--- config.mk ---
export PLATFORM = ihp-sg13g2
export DESIGN_NAME = pwm_update_scheduler
export DESIGN_NICKNAME = d
export VERILOG_FILES = /design/src/rtl/pwm_update_scheduler.sv
export SDC_FILE = /design/constraint.sdc
export NUM_CORES = 1
export LEC_CHECK = 0
export ABC_AREA = 1
export BUFFER_PORTS_ARGS = -buffer_cell sg13g2_buf_2
export CORE_MARGIN = 22
export CORE_UTILIZATION = 25
export CTS_BUF_LIST = sg13g2_buf_16
export DETAILED_ROUTE_END_ITERATION = 8
export GPL_TIMING_DRIVEN = 0
export PLACE_DENSITY = 0.4
export SETUP_SLACK_MARGIN = 0.2
export SLEW_MARGIN = 30
export SYNTH_ARGS = -nofsm -noshare
export SYNTH_HDL_FRONTEND = slang
export SYNTH_SLANG_ARGS = --single-unit
--- constraint.sdc ---
create_clock -name clk -period 2.7 [get_ports clk]
set_input_delay 0 -clock clk [delete_from_list [all_inputs] [get_ports clk]]
set_output_delay 0 -clock clk [all_outputs]
set_load 0.05 [all_outputs]
--- src/rtl/pwm_update_scheduler.sv ---
// Output pin driver with shared 8-bit PWM timebase.
// New register values are staged and committed only at a PWM period boundary so pins never glitch mid-period.
module pwm_update_scheduler #(
    parameter int PRESCALE_DIV = 13,
    parameter int PRE_W        = 16
) (
    input  logic        clk,
    input  logic        rst_n,
    input  logic        pwm_en,
    input  logic        cfg_update,
    input  logic [15:0] cfg_en_out,
    input  logic [15:0] cfg_en_pwm,
    input  logic [7:0]  cfg_duty,
    output logic [15:0] pin_out,
    output logic        period_start,
    output logic        cfg_pending,
    output logic [7:0]  pwm_cnt
);

    localparam logic [PRE_W-1:0] PRE_MAX = PRE_W'(PRESCALE_DIV - 1);
    localparam logic [PRE_W-1:0] PRE_ONE = PRE_W'(1);

    // Duty 0 and 255 are forced constant so neither end of the range produces a one-step sliver.
    function automatic logic pwm_level(input logic [7:0] duty, input logic [7:0] cnt);
        logic lvl;
        if (duty == 8'd0) begin
            lvl = 1'b0;
        end else if (duty == 8'd255) begin
            lvl = 1'b1;
        end else begin
            lvl = (cnt < duty);
        end
        return lvl;
    endfunction

    logic [PRE_W-1:0] pre_r;
    logic [PRE_W-1:0] pre_nxt_s;
    logic [7:0]       pwm_cnt_r;
    logic [7:0]       cnt_nxt_s;
    logic             tick_s;
    logic             boundary_s;

    // wrap_r marks that pwm_cnt is sitting at the start of a period (after a boundary or while disabled)
    logic             wrap_r;
    logic             wrap_nxt_s;
    logic             period_start_r;
    logic             start_nxt_s;

    logic [15:0]      stg_out_r;
    logic [15:0]      stg_pwm_r;
    logic [7:0]       stg_duty_r;
    logic [15:0]      stg_out_nxt_s;
    logic [15:0]      stg_pwm_nxt_s;
    logic [7:0]       stg_duty_nxt_s;

    logic [15:0]      act_out_r;
    logic [15:0]      act_pwm_r;
    logic [7:0]       act_duty_r;
    logic [15:0]      act_out_nxt_s;
    logic [15:0]      act_pwm_nxt_s;
    logic [7:0]       act_duty_nxt_s;

    logic             pend_r;
    logic             pend_nxt_s;
    logic [15:0]      pin_out_r;
    logic [15:0]      pin_nxt_s;
    logic             lvl_s;

    assign tick_s     = pwm_en && (pre_r == PRE_MAX);
    assign boundary_s = tick_s && (pwm_cnt_r == 8'd255);

    // Prescaler and timebase next state; both are cleared and held while disabled.
    always_comb begin
        pre_nxt_s  = pre_r;
        cnt_nxt_s  = pwm_cnt_r;
        wrap_nxt_s = wrap_r;
        if (!pwm_en) begin
            pre_nxt_s  = {PRE_W{1'b0}};
            cnt_nxt_s  = 8'd0;
            wrap_nxt_s = 1'b1;
        end else if (tick_s) begin
            pre_nxt_s  = {PRE_W{1'b0}};
            cnt_nxt_s  = pwm_cnt_r + 8'd1;
            wrap_nxt_s = boundary_s;
        end else begin
            pre_nxt_s  = pre_r + PRE_ONE;
            cnt_nxt_s  = pwm_cnt_r;
            wrap_nxt_s = 1'b0;
        end
    end

    // period_start lags the count-0 cycle by one so it lines up with the first pin value of the new period.
    always_comb begin
        start_nxt_s = 1'b0;
        if (pwm_en && wrap_r) begin
            start_nxt_s = 1'b1;
        end else begin
            start_nxt_s = 1'b0;
        end
    end

    // Staging capture and commit decision into the active set.
    always_comb begin
        stg_out_nxt_s  = stg_out_r;
        stg_pwm_nxt_s  = stg_pwm_r;
        stg_duty_nxt_s = stg_duty_r;
        act_out_nxt_s  = act_out_r;
        act_pwm_nxt_s  = act_pwm_r;
        act_duty_nxt_s = act_duty_r;
        pend_nxt_s     = pend_r;

        if (cfg_update) begin
            stg_out_nxt_s  = cfg_en_out;
            stg_pwm_nxt_s  = cfg_en_pwm;
            stg_duty_nxt_s = cfg_duty;
        end else begin
            stg_out_nxt_s  = stg_out_r;
            stg_pwm_nxt_s  = stg_pwm_r;
            stg_duty_nxt_s = stg_duty_r;
        end

        if (!pwm_en || boundary_s) begin
            // A same-cycle write bypasses staging and wins over any older staged value.
            if (cfg_update) begin
                act_out_nxt_s  = cfg_en_out;
                act_pwm_nxt_s  = cfg_en_pwm;
                act_duty_nxt_s = cfg_duty;
            end else if (pend_r) begin
                act_out_nxt_s  = stg_out_r;
                act_pwm_nxt_s  = stg_pwm_r;
                act_duty_nxt_s = stg_duty_r;
            end else begin
                act_out_nxt_s  = act_out_r;
                act_pwm_nxt_s  = act_pwm_r;
                act_duty_nxt_s = act_duty_r;
            end
            pend_nxt_s = 1'b0;
        end else begin
            if (cfg_update) begin
                pend_nxt_s = 1'b1;
            end else begin
                pend_nxt_s = pend_r;
            end
        end
    end

    // Pin levels from the current count and active configuration.
    always_comb begin
        lvl_s     = pwm_level(act_duty_r, pwm_cnt_r);
        pin_nxt_s = act_out_r & (~act_pwm_r | {16{lvl_s}});
    end

    // Timebase registers.
    always_ff @(posedge clk or negedge rst_n) begin
        if (!rst_n) begin
            pre_r          <= {PRE_W{1'b0}};
            pwm_cnt_r      <= 8'd0;
            wrap_r         <= 1'b1;
            period_start_r <= 1'b0;
        end else begin
            pre_r          <= pre_nxt_s;
            pwm_cnt_r      <= cnt_nxt_s;
            wrap_r         <= wrap_nxt_s;
            period_start_r <= start_nxt_s;
        end
    end

    // Staging, active configuration and pending flag.
    always_ff @(posedge clk or negedge rst_n) begin
        if (!rst_n) begin
            stg_out_r  <= 16'h0000;
            stg_pwm_r  <= 16'h0000;
            stg_duty_r <= 8'd0;
            act_out_r  <= 16'h0000;
            act_pwm_r  <= 16'h0000;
            act_duty_r <= 8'd0;
            pend_r     <= 1'b0;
        end else begin
            stg_out_r  <= stg_out_nxt_s;
            stg_pwm_r  <= stg_pwm_nxt_s;
            stg_duty_r <= stg_duty_nxt_s;
            act_out_r  <= act_out_nxt_s;
            act_pwm_r  <= act_pwm_nxt_s;
            act_duty_r <= act_duty_nxt_s;
            pend_r     <= pend_nxt_s;
        end
    end

    // Registered pin outputs.
    always_ff @(posedge clk or negedge rst_n) begin
        if (!rst_n) begin
            pin_out_r <= 16'h0000;
        end else begin
            pin_out_r <= pin_nxt_s;
        end
    end

    assign pin_out      = pin_out_r;
    assign period_start = period_start_r;
    assign cfg_pending  = pend_r;
    assign pwm_cnt      = pwm_cnt_r;

endmodule

==> results of run 1 <==
[metrics by stage]
| step | util [%] | total power, mW |
|---|---|---|
| final | 36.0 | 6.67 |
| after global routing | 36.0 | 6.87 |
| after CTS | 36.0 | 6.73 |
| after detailed placement | 28.0 | 3.19 |
| after global placement | 27.3 | 3.18 |
| after floorplan | - | 3.03 |
[sequential cells by signal (all words and copies together), names as in the netlist]
register	cells
act_out_r	16
act_pwm_r	16
pin_out	16
pre_r	16
stg_out_r	16
stg_pwm_r	16
act_duty_r	8
pwm_cnt	8
stg_duty_r	8
cfg_pending	1
period_start	1
wrap_r	1
[worst max-delay path by stage]
| stage | start | end | slack [ns] | depth (start not counted) |
|---|---|---|---|---|
| finish | pre_r[2] | act_pwm_r[8] | 0.87 | 12 |
| global route | pre_r[9] | act_out_r[8] | 0.58 | 12 |
| CTS | pre_r[8] | act_out_r[8] | 0.77 | 13 |
| detailed placement | pre_r[8] | act_out_r[4] | 0.78 | 13 |
| global placement | rst_n | stg_out_r[10] | 0.87 | 1 |
| floorplan | pwm_cnt[1] | act_duty_r[4] | 1.25 | 12 |
[Yosys cell counts (all sizes together)]
cell / n
a221oi: 1
a22oi: 5
inv: 65
a21oi: 22
buf: 17
nor2: 27
nand2b: 2
nor4: 2
and2: 1
xor2: 1
nand2: 54
nor2b: 4
mux2: 40
nor3: 22
nand3: 2
dfrbpq: 123
nand4: 5
o21ai: 48
[routing by layer]
layer	track usage (%)	wire, um	up-vias
Metal5	0	0	-
Metal2	11.2	10100	1603
Metal4	0	37	0
Metal3	7.78	8560	20
Metal1	-	-	1951
[logic make-up after synthesis]
kind of cell | Yosys count | synth area share [%]
xor+xnor | 1 | 0.155
mux | 40 | 7.77
compound gates | 76 | 7.60
simple gates | 119 | 12.2
buf+inv | 82 | 7.72
flops | 123 | 64.5
[placed cells by master, fill, tap and decap left out, types with 2 or more instances in the layout]
| master | netlist | routed |
|---|---|---|
| dfrbpq_1 | 123 | 123 |
| buf_2 | 0 | 68 |
| inv_1 | 62 | 67 |
| buf_16 | 4 | 53 |
| o21ai_1 | 48 | 48 |
| buf_1 | 8 | 44 |
| nand2_2 | 44 | 44 |
| dlygate4sd3_1 | 0 | 41 |
| mux2_1 | 40 | 40 |
| nor2_1 | 25 | 25 |
| a21oi_1 | 21 | 21 |
| nor3_1 | 20 | 20 |
| nand2_1 | 10 | 10 |
| nand4_1 | 5 | 5 |
| a22oi_1 | 5 | 5 |
| buf_8 | 5 | 5 |
| nor2_2 | 2 | 2 |
| nor3_2 | 2 | 2 |
| nor2b_1 | 2 | 2 |
| nor4_1 | 2 | 2 |
| nand3_1 | 2 | 2 |
| nor2b_2 | 2 | 2 |
| inv_2 | 2 | 2 |
[layout make-up]
type                       count  area [um2]
clock buffer                  49        2220
inverter                      65         363
clock inverter                 5        27.2
sequential                   123        6030
timing repair buffer         145        1550
fill                        2256       23300
buffer                        17         357
multi-input combinational    236        2590
[critical path, stage by stage (launching register included)]
cell,delay (ns)
dfrbpq_1,0.20
nand2_2,0.07
nor3_1,0.12
nand4_1,0.29
nand2_2,0.13
nor2b_2,0.17
inv_2,0.05
a21oi_2,0.07
buf_8,0.13
buf_16,0.09
buf_1,0.24
nand2_2,0.09
o21ai_1,0.04
[where the power goes]
group | internal, mW | switching [mW] | total, mW
logic | 0.185 | 0.251 | 0.435
clock network | 2.63 | 0.844 | 3.47
registers | 2.72 | 0.0505 | 2.77
[repair_timing]
| action | CTS | global route |
|---|---|---|
| hold endpoints to repair | 69 | 0 |
| hold buffers | 41 | 0 |
| setup buffers | 0 | 0 |
==> results.yml, run 1 <==
sta:
  hold_violations: 0
  rsz0062_at_grt: "false"
  final.setup.tns_ns: 0
  setup_viol: 0
  clock.fmax_ghz: 0.547
  slew_violations: 0
  skew_ns: 0.0189
  maxSlewHeadroom_pct: 88.7
  hold_slack_ns: 0.0168
  drv_fanout: 1
  fin_crit_sh_pct: 67.7
  period_needed_ns: 1.83
  finalWorstSetupSlack_ns: 0.873
  worstMarginPinSlew_ns: 0.283
detailed_routing:
  drt_iter0_drc: 88
  drt-total-wl_um: 18700
  drc: 0
  dr.pass1.iters: 4
  ant_nets: 0
  vias_per_cell: 5.58
  drt-wirelength-per-cell_um: 29.2
  via_count: 3574
global_route:
  gr-total-overflow: 0
  grt_max_degree: 17
  grt.total_usage_pct: 4.66
  grt_pass1_vias: 4129
  grt_pass1_wl_um: 28800
  antenna_found_initial: 0
floorplan:
  design.core.area_mm2: 0.0365
  die_y_um: 237
  die_area_mm2: 0.0563
  start_util_pct: 25.6
  tap_cells: 0
  ioPinCount: 70
  rows: 50
  fp.dieW_um: 237
flow_run:
  drv_cap: 0
logic_synthesis:
  yosysWarningCount: 1
  synth_seq_cells: 123
  yosys.area.top_type_share_pct: 64.5
  syn-cell-area_mm2: 0.00934
  synth_nets: 485
  syn_inst: 441
  yosys.area.top_type: "dfrbpq_1"
  ys_types: 28
  ys_seq_area_share_pct: 64.5
  syn_area_per_cell_um2: 21.2
  ys_top_cells_by_area: "dfrbpq_1 (65%), mux2_1 (7.8%), nand2_2 (5.1%), o21ai_1 (4.7%), inv_1 (3.6%)"
cts:
  cts.sinks: 123
  ctsLongestPathBuffers: 3
  cts_root_buffer: "buf_16"
  cts.clk_slew.worst_paths_ns: 0.02
  htreeDepth: 5
  ctsResizeCount: 0
  cts_buffers: 49
  clock_latency_ns: 0.29
  tritoncts: "done"
power_and_ir_drop:
  peakVddDrop_v: 0.00492
  powerDensity_mw_per_mm2: 508
  p_leak_nw: 1580
place:
  portBuffers: 68
  gp_congestion: 0.478
  dp_worst_setup_slack_ns: 0.784
  dp.cells: 545
  placed_cell_area_mm2: 0.0102
  dpl.hpwl_um: 13700
worst_setup_path:
  arrival_ns: 1.98
  cp-end-kind: "register"
  worstPathMaxFanout: 8
  worstSetupStartpointType: "register"
  required_ns: 2.85
  r2r_end: "act_pwm_r[8]"
  reg2reg_setup_slack_ns: 0.87
  reg2reg_from: "pre_r[2]"
  worst_r2r_path_depth: 12
  crit_type: "register to register"
finish:
  antennaDiodeCount: 0
  final_area_mm2: 0.0131
  fin_cells: 640
  nets: 681
  area_growth_pct: 40.7
  drive_gt1_share_pct: 28.3
min_path:
  min_path_type: "input pin to register"
  worstHoldStart: "cfg_update"
  hold_end: "cfg_pending"
  worstHoldPathCells: 3
outcome:
  violations: "max-fanout violations"
  outcome: "complete, but fails checks"
Note: power is estimated with default switching activity, not from simulation.
==> run 2, diff against run 1 <==
clock period = 1.85 ns   (was 2.7 ns; I/O delays follow)
==> results.yml, run 2 (synthesized netlist as in run 1, its figures left out) <==
outcome:
  outcome: "complete, but fails checks"
  violations: "max-fanout violations"
worst_setup_path:
  required_ns: 2.00
  crit_type: "register to register"
  cp-end-kind: "register"
  worstSetupStartpointType: "register"
  arrival_ns: 1.69
  worstPathMaxFanout: 8
cts:
  cts_buffers: 49
  cts_root_buffer: "buf_16"
  clock_latency_ns: 0.29
  tritoncts: "done"
  cts.sinks: 123
  htreeDepth: 5
  cts.clk_slew.worst_paths_ns: 0.02
  ctsLongestPathBuffers: 3
finish:
  area_growth_pct: 42.6
  antennaDiodeCount: 0
  final_common_cell: "dfrbpq_1"
  mostFrequentLayoutCells: "dfrbpq_1 (123), buf_2 (74), inv_1 (67)"
  drive_gt1_share_pct: 30.5
  nets: 690
sta:
  drv_fanout: 1
  slew_violations: 0
  skew_ns: 0.0182
  fin_crit_sh_pct: 83.3
  hold_violations: 0
  setup_viol: 0
  worstMarginPinSlew_ns: 0.265
  clock.fmax_ghz: 0.649
  rsz0062_at_grt: "true"
  hold_slack_ns: 0.0177
  period_needed_ns: 1.54
  maxSlewHeadroom_pct: 89.4
  finalWorstSetupSlack_ns: 0.310
global_route:
  metal4_usage_pct: 0
  grt.total_usage_pct: 4.67
  busiest_layer: "Metal2"
  gr-total-overflow: 0
  metal3_usage_pct: 7.78
  grt_pass1_wl_um: 28900
  grt_max_degree: 17
  grt_pass1_vias: 4144
  grtUsagemetal2_pct: 11.2
  antenna_found_initial: 0
power_and_ir_drop:
  peakVddDrop_v: 0.00719
  clockPowerShare_pct: 52.0
  swShare_pct: 17.2
  p_seq_share_pct: 41.4
  power.internal_mw: 8.08
  powerDensity_mw_per_mm2: 733
  p_switching_mw: 1.68
  power_frac_comb_pct: 6.6
  p_leak_nw: 1580
place:
  dp_worst_setup_slack_ns: -0.0656
  dpl.hpwl_um: 13700
  gp_congestion: 0.478
  portBuffers: 68
floorplan:
  die_area_mm2: 0.0563
  design.core.area_mm2: 0.0365
  fp.dieW_um: 237
  start_util_pct: 25.6
  die_y_um: 237
  rows: 50
  tap_cells: 0
  ioPinCount: 70
detailed_routing:
  dr.pass1.iters: 4
  drt-total-wl_um: 18700
  ant_nets: 0
  drt-wirelength-per-cell_um: 28.9
  drt_iter0_drc: 103
  via_count: 3593
  vias_per_cell: 5.54
  drc: 0
min_path:
  min_path_type: "input pin to register"
flow_run:
  drv_cap: 0
run 2: cell types whose count changed in the layout (fill, tap and decap cells not counted), sizes merged:
cell / previous run / this run
buf: 170 / 179
run 2: repair_timing:
action / CTS / global route
hold buffers: 41 / 0
resized for setup: 12 / 11
endpoints found under the hold margin: 69 / 0
setup buffers: 3 / 6
pin swaps: 1 / 3
endpoints found under the setup margin: 35 / 44
run 2: worst paths after layout:
path,start,slack (ns),to,cells after the start
worst max-delay path,pre_r[14],0.31,act_pwm_r[8],13
worst min-delay path,cfg_update,0.02,cfg_pending,3
worst max register to register,pre_r[14],0.31,act_pwm_r[8],13
worst min register to register,wrap_r,0.23,period_start,1
max in group asynchronous,rst_n,0.91,stg_duty_r[3],5
min in group asynchronous,rst_n,0.07,stg_out_r[15],2
run 2: power groups by stage:
stage                     Sequential (mW)  Clock (mW)  Combinational (mW)
final                                4.04        5.07               0.648
after global routing                 4.06        5.27               0.715
after CTS                            4.04        5.12               0.657
after detailed placement             4.06           0               0.595
after global placement               4.07           0               0.571
after floorplan                      4.15           0               0.265
run 2: worst max-delay path, stage by stage (launching register included):
cell	delay [ns]
dfrbpq_1	0.21
nor4_1	0.17
nand4_1	0.13
buf_2	0.11
nand2_2	0.07
nor2b_2	0.15
inv_2	0.05
a21oi_2	0.07
buf_8	0.12
buf_8	0.09
buf_16	0.06
buf_8	0.08
nand2_2	0.05
o21ai_1	0.03
run 2: layout make-up:
type                    count  area, um2
plain buffers              17        359
clock inverters             5       27.2
multi-input cells         236       2610
clock buffers              49       2220
inverters                  65        363
fillers                  2246      23200
repair buffers            154       1700
flip-flops and latches    123       6030
run 2: per-layer routing:
metal / wire (um) / vias to the layer above
Metal1: - / 1970
Metal2: 9980 / 1595
Metal3: 8570 / 28
Metal4: 194 / 0
Metal5: 0 / -
run 2: stage by stage:
stage / area [um2] / cells / total power, mW / setup TNS [ns] / util, %
6_report: 13300 / 649 / 9.76 / 0 / 36.5
2_1_floorplan: 9340 / 441 / 4.42 / 0 / -
3_3_place_gp: 9950 / 509 / 4.64 / 0 / 27.3
5_1_grt: 13300 / 649 / 10.0 / 0 / 36.5
4_1_cts: 13200 / 643 / 9.82 / 0 / 36.2
3_5_place_dp: 10200 / 545 / 4.65 / -1.48 / 28.0
